## src/rtl/cache_pkg.sv

```systemverilog
// Shared types and constants for the L1 data cache refill path.
// Latency: n/a (declarations only).
// Backpressure: n/a (declarations only).
package cache_pkg;

    // Refill sequencer states, in the order a refill walks through them.
    typedef enum logic [2:0] {
        IDLE,
        REQ,
        FILL,
        WRITE,
        DONE
    } state_t;

    localparam int        WORDS_PER_LINE = 16;
    localparam int        WORD_IDX_BITS  = 4;      // log2(WORDS_PER_LINE)
    localparam int        OFFSET_BITS    = 6;      // byte offset within a 64-byte line
    localparam logic [7:0] BURST_LEN     = 8'd15;  // AXI-style len: beats - 1

endpackage

```

## src/rtl/refill_line_buffer.sv

```systemverilog
// Line assembly buffer: one word written per accepted beat, store data merged on the output.
// Latency: a written word is visible on line/word the cycle after wr_en; merge is combinational.
// Backpressure: none; the owner decides when wr_en is asserted.
//
// Ports:
//   clk, reset          clock, async active-high reset (clears every word)
//   wr_en/wr_idx/wr_data  word write port, indexed by beat number
//   merge_en/idx/data/mask  pending store overlaid bytewise on word merge_idx
//   line                whole merged line
//   word                merged word at merge_idx
module refill_line_buffer
    import cache_pkg::*;
#(
    parameter int DATA_WIDTH = 32
) (
    input  logic                                 clk,
    input  logic                                 reset,
    input  logic                                 wr_en,
    input  logic [WORD_IDX_BITS-1:0]             wr_idx,
    input  logic [DATA_WIDTH-1:0]                wr_data,
    input  logic                                 merge_en,
    input  logic [WORD_IDX_BITS-1:0]             merge_idx,
    input  logic [DATA_WIDTH-1:0]                merge_data,
    input  logic [DATA_WIDTH/8-1:0]              merge_mask,
    output logic [WORDS_PER_LINE*DATA_WIDTH-1:0] line,
    output logic [DATA_WIDTH-1:0]                word
);

    logic [DATA_WIDTH-1:0] words [WORDS_PER_LINE];
    logic [DATA_WIDTH-1:0] ext_mask;

    always_ff @(posedge clk or posedge reset) begin
        if (reset) begin
            for (int i = 0; i < WORDS_PER_LINE; i++) begin
                words[i] <= '0;
            end
        end else if (wr_en) begin
            words[wr_idx] <= wr_data;
        end
    end

    // Byte-enable to bit-mask expansion.
    always_comb begin
        ext_mask = '0;
        for (int b = 0; b < DATA_WIDTH/8; b++) begin
            ext_mask[b*8 +: 8] = {8{merge_mask[b]}};
        end
    end

    // Only the store's word is touched; a zero mask leaves the fetched line intact.
    always_comb begin
        line = '0;
        for (int i = 0; i < WORDS_PER_LINE; i++) begin
            line[i*DATA_WIDTH +: DATA_WIDTH] = words[i];
        end
        if (merge_en) begin
            line[int'(merge_idx)*DATA_WIDTH +: DATA_WIDTH] =
                (words[merge_idx] & ~ext_mask) | (merge_data & ext_mask);
        end
    end

    assign word = line[int'(merge_idx)*DATA_WIDTH +: DATA_WIDTH];

endmodule

```

## src/rtl/cache_refill_ctrl.sv

```systemverilog
// Miss refill sequencer: one 16-beat burst read, line assembly, store merge, single-cycle SRAM write.
// Latency: 20 cycles miss-accept to ready again with no stalls; each bus stall cycle adds one.
// Backpressure: miss_ready low while busy (requester holds miss_valid); ar held until ar_ready; beats taken only on r_valid.
//
// Ports:
//   clk, reset                              clock, async active-high reset
//   miss_valid/ready/addr/wr/wdata/wmask    miss request from hit/miss logic
//   mem_ar_valid/ready/addr/len             burst read request (line aligned, 16 beats)
//   mem_r_valid/ready/data/last             read beats
//   sram_we/waddr/wdata                     full-line write into the line SRAM
//   done_valid/done_rdata                   completion pulse and word at the miss offset
//   fill_err                                pulse when mem_r_last disagrees with the beat count
module cache_refill_ctrl
    import cache_pkg::*;
#(
    parameter int DATA_WIDTH      = 32,
    parameter int Cache_line_size = 512,
    parameter int Index_len       = 6,
    parameter int ADDR_WIDTH      = 32
) (
    input  logic                       clk,
    input  logic                       reset,
    input  logic                       miss_valid,
    output logic                       miss_ready,
    input  logic [ADDR_WIDTH-1:0]      miss_addr,
    input  logic                       miss_wr,
    input  logic [DATA_WIDTH-1:0]      miss_wdata,
    input  logic [DATA_WIDTH/8-1:0]    miss_wmask,
    output logic                       mem_ar_valid,
    input  logic                       mem_ar_ready,
    output logic [ADDR_WIDTH-1:0]      mem_ar_addr,
    output logic [7:0]                 mem_ar_len,
    input  logic                       mem_r_valid,
    output logic                       mem_r_ready,
    input  logic [DATA_WIDTH-1:0]      mem_r_data,
    input  logic                       mem_r_last,
    output logic                       sram_we,
    output logic [Index_len-1:0]       sram_waddr,
    output logic [Cache_line_size-1:0] sram_wdata,
    output logic                       done_valid,
    output logic [DATA_WIDTH-1:0]      done_rdata,
    output logic                       fill_err
);

    localparam int WORD_LSB = $clog2(DATA_WIDTH/8);

    state_t                    state, state_nxt;
    logic [WORD_IDX_BITS-1:0]  cnt;
    logic [ADDR_WIDTH-1:0]     addr_q;
    logic                      wr_q;
    logic [DATA_WIDTH-1:0]     wdata_q;
    logic [DATA_WIDTH/8-1:0]   wmask_q;

    logic                      beat;
    logic                      last_beat;
    logic [Cache_line_size-1:0] line;
    logic [DATA_WIDTH-1:0]     word;
    logic                      unused_addr_lsb;

    assign beat      = (state == FILL) && mem_r_valid;
    assign last_beat = (cnt == WORD_IDX_BITS'(WORDS_PER_LINE - 1));

    // Byte-within-word bits never select anything.
    assign unused_addr_lsb = ^addr_q[WORD_LSB-1:0];

    always_ff @(posedge clk or posedge reset) begin
        if (reset) begin
            state   <= IDLE;
            cnt     <= '0;
            addr_q  <= '0;
            wr_q    <= 1'b0;
            wdata_q <= '0;
            wmask_q <= '0;
        end else begin
            state <= state_nxt;
            if (state == IDLE && miss_valid) begin
                addr_q  <= miss_addr;
                wr_q    <= miss_wr;
                wdata_q <= miss_wdata;
                wmask_q <= miss_wmask;
                cnt     <= '0;
            end else if (beat) begin
                cnt <= cnt + 1'b1;
            end
        end
    end

    always_comb begin
        state_nxt    = state;
        miss_ready   = 1'b0;
        mem_ar_valid = 1'b0;
        mem_r_ready  = 1'b0;
        sram_we      = 1'b0;
        done_valid   = 1'b0;
        case (state)
            IDLE: begin
                miss_ready = 1'b1;
                if (miss_valid) state_nxt = REQ;
            end
            REQ: begin
                mem_ar_valid = 1'b1;
                if (mem_ar_ready) state_nxt = FILL;
            end
            FILL: begin
                mem_r_ready = 1'b1;
                // The count alone ends the burst; mem_r_last is only cross-checked.
                if (mem_r_valid && last_beat) state_nxt = WRITE;
            end
            WRITE: begin
                sram_we   = 1'b1;
                state_nxt = DONE;
            end
            DONE: begin
                done_valid = 1'b1;
                state_nxt  = IDLE;
            end
            default: state_nxt = IDLE;
        endcase
    end

    assign mem_ar_len  = BURST_LEN;
    assign mem_ar_addr = (state == REQ) ? {addr_q[ADDR_WIDTH-1:OFFSET_BITS], OFFSET_BITS'(0)} : '0;
    assign fill_err    = beat && (mem_r_last != last_beat);

    // Everything feeding the SRAM comes from flops, never straight from mem_r_*.
    assign sram_waddr  = (state == WRITE) ? addr_q[OFFSET_BITS +: Index_len] : '0;
    assign sram_wdata  = (state == WRITE) ? line : '0;
    assign done_rdata  = (state == DONE) ? word : '0;

    refill_line_buffer #(
        .DATA_WIDTH (DATA_WIDTH)
    ) u_line_buffer (
        .clk        (clk),
        .reset      (reset),
        .wr_en      (beat),
        .wr_idx     (cnt),
        .wr_data    (mem_r_data),
        .merge_en   (wr_q),
        .merge_idx  (addr_q[WORD_LSB +: WORD_IDX_BITS]),
        .merge_data (wdata_q),
        .merge_mask (wmask_q),
        .line       (line),
        .word       (word)
    );

endmodule

```

## config.mk

```make
export PLATFORM = asap7
export DESIGN_NAME = cache_refill_ctrl
export DESIGN_NICKNAME = d
export VERILOG_FILES = /design/src/rtl/cache_pkg.sv /design/src/rtl/refill_line_buffer.sv /design/src/rtl/cache_refill_ctrl.sv
export SDC_FILE = /design/constraint.sdc
export NUM_CORES = 2
export LEC_CHECK = 0
export BUFFER_PORTS_ARGS = -buffer_cell BUFx2_ASAP7_75t_R
export CORE_ASPECT_RATIO = 0.75
export CORE_MARGIN = 1
export CORE_UTILIZATION = 54
export CORNER = TC
export CTS_CLUSTER_SIZE = 30
export DETAILED_ROUTE_END_ITERATION = 10
export HOLD_SLACK_MARGIN = 12.0
export PLACE_DENSITY = 0.77
export SLEW_MARGIN = 20
export SYNTH_ARGS = -nofsm -noshare
export SYNTH_HDL_FRONTEND = slang
export SYNTH_SLANG_ARGS = --single-unit
```

## constraint.sdc

```tcl
# times in ps, capacitances in fF
create_clock -name clk -period 1500 [get_ports clk]
set_input_delay 75 -clock clk [delete_from_list [all_inputs] [get_ports clk]]
set_output_delay 75 -clock clk [all_outputs]
set_load 2 [all_outputs]
```

# [Yosys cells after proc, flatten, opt, wreduce, memory -nomap -nowiden]
# Index checks and enable logic that the tools add are counted.
[op_classes] shifts=3 muxes=23 eq_ne=9 n_reduce_logical=8 n_bitwise=6 n_addsub=2 order_cmp=3
[op_table] operator="bitwise mux 512 bit" count=2
[op_table] operator="2-to-1 mux 512 bit" count=2
[op_table] operator="variable shift 32 x 33 -> 512 bit, first input constant" count=1
[op_table] operator="indexed part select 32 x 33 -> 512 bit" count=1
[op_table] operator="indexed part select 512 x 10 -> 32 bit" count=1
[op_table] operator="2-to-1 mux 32 bit" count=5
[op_table] operator="binary-select mux 32 bit (select 4 bit)" count=1
[op_table] operator="demux 32 bit (select 4 bit)" count=1
[op_table] operator="AND 32 bit" count=2
[op_table] operator="negation 9 -> 33 bit" count=1
[op_table] operator="NOT 32 bit" count=1
[op_table] operator="bitwise OR 32 bit" count=1
[op_table] operator="one-hot mux 3 bit (4 select lines)" count=1
[op_table] operator="greater-or-equal comparator 5 bit, second input constant" count=2
[op_table] operator="NOT 4 -> 5 bit" count=2
[op_table] operator="2-to-1 mux 3 bit" count=3
[op_table] operator="2-to-1 mux 4 bit" count=2
[op_table] operator="== test 3 x 2 -> 1 bit, second input constant" count=2
[op_table] operator="2-to-1 mux 6 bit" count=1
[op_table] operator="logical AND 1 bit" count=5
[op_table] operator="< comparator 5 x 1 -> 1 bit, second input constant" count=1
[op_table] operator="2-to-1 mux 1 bit" count=5
[op_table] operator="adder 4 x 1 -> 4 bit, second input constant" count=1
[op_table] operator="== test 4 bit, second input constant" count=1
[op_table] operator="8 further kinds" count=9
[totals] out_inout_bits=596 register_bits=588 in_bits=107

# [Logic depth before layout (Yosys ltp)]
[depth] ltp_word=11 depth_mapped=14 ltp_nobuf=9

# [Hierarchy]
# A second synthesis with hierarchy kept.
[hier_totals] hier_cells=5638 area_unflattened_um2=716.680
[modules_own_cells] mod="refill_line_buffer" seq_area_each_um2=194.089 area_per_inst_um2=605.930 cells_each=4675 n_inst=1
[modules_own_cells] mod="cache_refill_ctrl" seq_area_each_um2=28.052 area_per_inst_um2=110.750 cells_each=963 n_inst=1

# [Worst setup path after synthesis]
# OpenSTA, ideal clock, no wires.
[synth_path] path_type="register -> output" start="register addr_q[3]" end="output port done_rdata[28]" path_slack_ps=1007.3 stages_incl_launch_ff=13 arrival_time_ps=417.7 t_required_ps=1425.0 cell_sequence="DFFASRHQNx1 -> BUFx12f -> BUFx12f -> BUFx2 -> OA211x2 -> OA33x2 -> AO221x1 -> AND2x2 -> BUFx3 -> AO21x1 -> AO32x1 -> OA22x2 -> AO22x2"
[synth_via] elab_chain_len=11
[synth_rtl] item="from (decl)" line="cache_refill_ctrl.sv:49" source="logic [ADDR_WIDTH-1:0] addr_q;"
[synth_rtl] item="from (signal assigned)" line="cache_refill_ctrl.sv:77" source="addr_q <= miss_addr;"
[synth_rtl] item="NOT 4 -> 5 bit (implied by the code)" line="refill_line_buffer.sv:58" source="(words[merge_idx] & ~ext_mask) | (merge_data & ext_mask);"
[synth_rtl] item="binary-select mux 32 bit (select 4 bit)" line="refill_line_buffer.sv:58"
[synth_rtl] item="2-to-1 mux 32 bit (implied by the code) (2 in a row)" line="refill_line_buffer.sv:58"
[synth_rtl] item="AND 32 bit" line="refill_line_buffer.sv:58"
[synth_rtl] item="bitwise OR 32 bit" line="refill_line_buffer.sv:58"
[synth_rtl] item="indexed part select 32 x 33 -> 512 bit" line="refill_line_buffer.sv:57" source="line[int'(merge_idx)*DATA_WIDTH +: DATA_WIDTH] ="
[synth_rtl] item="bitwise mux 512 bit" line="refill_line_buffer.sv:57"
[synth_rtl] item="2-to-1 mux 512 bit" line="refill_line_buffer.sv:56" source="if (merge_en) begin"
[synth_rtl] item="indexed part select 512 x 10 -> 32 bit *" line="refill_line_buffer.sv:62" source="assign word = line[int'(merge_idx)*DATA_WIDTH +: DATA_WIDTH];"
[synth_rtl] item="2-to-1 mux 32 bit *" line="cache_refill_ctrl.sv:128" source="assign done_rdata = (state == DONE) ? word : '0;"
[synth_rtl] item="to (decl)" line="cache_refill_ctrl.sv:41" source="output logic [DATA_WIDTH-1:0] done_rdata,"
# Every way passes the cells marked *; elsewhere a longest branch is shown, timed or not. The select of a mux whose other input is x is not followed.

# [Worst setup path in the final report]
[layout_path] start="register addr_q[2]" end="output port done_rdata[17]"
# The elaborated chain is that of the path after synthesis.

==> results by group <==
Status
  • Run status: complete, no violations

Power and ir drop
  • Maximum vdd drop: about 0.0017 V
  • P_leak: around 700 nW
  • P per Cell Area: ~4200 mW/mm^2

Logic synthesis
  • Top_reg_cell synth: DFFASRHQNx1
  • Seq cells post-synth: 586
  • Mapped Cells: about 5,500
  • Post-synthesis async set-or-reset flop share: 100.0%
  • Seq/Total Area, Yosys: 32.41%
  • Mapped Avg Cell Area: 0.1248 sq um
  • Synth warn: 1
  • Cell Area, Synth: 685.4 sq um
  • Post-synth cell types: 51

Worst setup path
  • Crit path DAT: around 900 ps
  • CP Max Fanout: 54
  • Worst endpoint required time: approximately 1400 ps
  • Crit Path Class: reg2out
  • CP Launch Type: flip-flop
  • Worst Setup End Kind: output port

Clocking
  • Post-CTS sizing: 0
  • CTS Hold Buffers Added: approximately 130
  • CTS HTree Levels: 2
  • Skew-Pair Late Insertion Delay: roughly 100 ps
  • Post CTS Setup Buffer Count: 0
  • Clock sink count: just under 600
  • Clock Path Buffers: 3
  • CTS tree: built
  • Clock transition at path regs: between 15 and 20 ps
  • Clk root buf: BUFx8
  • Total CTS buffers: 35

Placement
  • Final Wtd Congestion: roughly 0.7
  • Area after DPL: 732.1 sq um
  • Port bufs: roughly 700
  • DP Wirelength: a little under 20,000 um

GRT
  • Total track usage: a little under a quarter
  • Vias in the first global route: 54,517
  • GR Util M2: 43.20%
  • First-pass GRT wire length: about 38,000 um
  • Grt peak-use layer: M3
  • M4 usage: 7.122%
  • M3 usage: between 40% and 50%
  • Remaining Overflow, GRT: 0
  • Largest net degree at the start of global routing: ~200

Drt
  • Via/cell ratio: between 9 and 10
  • Initial drt markers: between 2,000 and 2,500
  • Drt pass-1 iters: 6
  • Vias: 66,710
  • Routed len/inst: between 4 and 5 um
  • Final WL: ~28,000 um
  • Post-route ant nets: 0
  • # DRC: 0

Hold path
  • Worst min-delay path category: in2async

Timing
  • Final TNS setup: 0 ps
  • Skew final: around 8.7 ps
  • Tmin final: roughly 980 ps
  • Fin. max-slew vios: 0
  • Max Clk Rate: around 1000 MHz
  • Hold_ws: 8.937 ps
  • Worst slew pin tran: 317.5 ps
  • Final hold vios: 0
  • Slew headroom: 0.7824%
  • Final Cycle Share: 65.26%
  • Setup violations, final: 0
  • RSZ-0062 raised after global routing: false

Floorplan
  • Die Y-Extent: 32.85 um
  • Core area: around 0.0013 sq mm
  • # rows: approximately 110
  • Die X: between 40 and 50 um
  • Starting density of the core: between 50% and 60%
  • IO Count: 703
  • Die Area: approximately 0.0014 sq mm

Finish
  • Post-route cell area: 757.7 sq um
  • Ant. Diodes: 0
  • Area delta synth->final: 10.55%
  • Share of layout cells above drive strength 1: a little over two fifths
  • Final layout net count: around 6,500

Job
  • Max-Cap Viols: 0
-- layout by cell type (no fill, tap or decap), types with 179 or more instances in the layout --
cell type,netlist,routed
INVx1,305,300
DFFASRHQNx1,586,586
OA211x2,591,591
NAND2x1,861,861
OA21x2,682,682
AND2x2,325,325
BUFx2,556,819
NOR2x1,179,179
TIEHIx1,1,590
AO21x1,511,511
-- state kept, by name (all words and copies together), names as in the netlist --
register             count
wdata_q                 32
wr_q                     1
state                    3
u_line_buffer.words    512
addr_q                  30
wmask_q                  4
cnt                      4
-- through the flow --
step                      total power, mW  setup WS [ps]  utilization (%)  cells
after floorplan                     2.276          612.2                -   6090
final                               3.153          521.0            60.43   6730
after detailed placement            2.713          704.8            58.39   6530
after CTS                           3.069          596.9            60.21   6716
after global placement              2.702          713.0            58.39   6530
after global routing                3.175          544.9            60.43   6730
-- cell usage after synthesis, types with 8 or more instances --
cell type    count  area share, %
INVx1          305            1.9
AND3x1         120            1.5
AND4x1          31           0.46
OAI21x1         81            1.4
BUFx3           56           0.71
OAI22x1         33           0.70
AOI211x1         8           0.20
AO22x1          13           0.25
OR3x1           91            1.2
OA33x2          29           0.62
AO32x1          45           0.77
OA31x2           9           0.29
AOI21x1         25           0.43
BUFx2          556            5.9
OA21x2         682             10
OR4x1           52           0.77
AO221x1        114            2.4
OA22x2          13           0.28
DFFASRHQNx1    586             32
AO31x2          19           0.65
AO21x1         511            6.5
AOI22x1         20           0.43
OA211x2        591             10
AOI221x1        12           0.36
OR2x2           64           0.82
NOR2x1         179            2.3
NAND2x1        861             11
AND2x2         325            4.1
-- per-layer routing --
metal  vias up  routed length, um
M2       34734               6454
M7           -                177
M5          95               3072
M3        9209              13550
M6          36                 88
M4        1992               5108
M1       20644                  -
-- worst paths after layout --
kind | from | endpoint | slack (ps) | cells after the start
min reg2reg | wdata_q[10] | wdata_q[10] | 70 | 2
min in group clk | miss_addr[4] | addr_q[4] | 12 | 3
min | reset | u_line_buffer.words[374] | 9 | 3
max reg2reg | state[1] | u_line_buffer.words[346] | 919 | 8
max | addr_q[2] | done_rdata[17] | 521 | 10
max in group asynchronous | reset | addr_q[9] | 1144 | 5
-- power breakdown --
group / internal [mW] / switching, mW
Clock: 0.177 / 0.185
Combinational: 0.874 / 1.30
Sequential: 0.525 / 0.0903
-- critical path, cell delays in order (launching register included) --
cell and delay [ps]:
DFFASRHQNx1 118, BUFx6f 55, OR2x2 66, BUFx3 77, OR3x1 92, BUFx3 88, NAND2x1 23, OA211x2 45
OR4x1 48, OA211x2 48, BUFx2 25
-- cell type report --
class / instances / area (sq um)
fillers: 6824 / 496.1
multi-input cells: 3974 / 402.2
flip-flops and latches: 586 / 222.1
repair buffers: 920 / 71.51
tie cells: 600 / 26.24
inverters: 306 / 13.60
clock buffers: 45 / 12.22
well taps: 283 / 8.252
clock inverters: 16 / 1.516
-- logic make-up (layout without fill, tap and decap cells) --
group                  Yosys count  after routing  share of synthesized area, %
flip-flops                     586            586                         32.41
XOR/XNOR                         2              2                       0.04680
AND/OR/NAND/NOR               1747           1747                         22.62
buffers and inverters          930           1287                         8.894
other                            2            600                       0.01276
AO/OA/AOI/OAI                 2225           2225                         36.01
No activity file was read; power rests on OpenSTA's default activity.
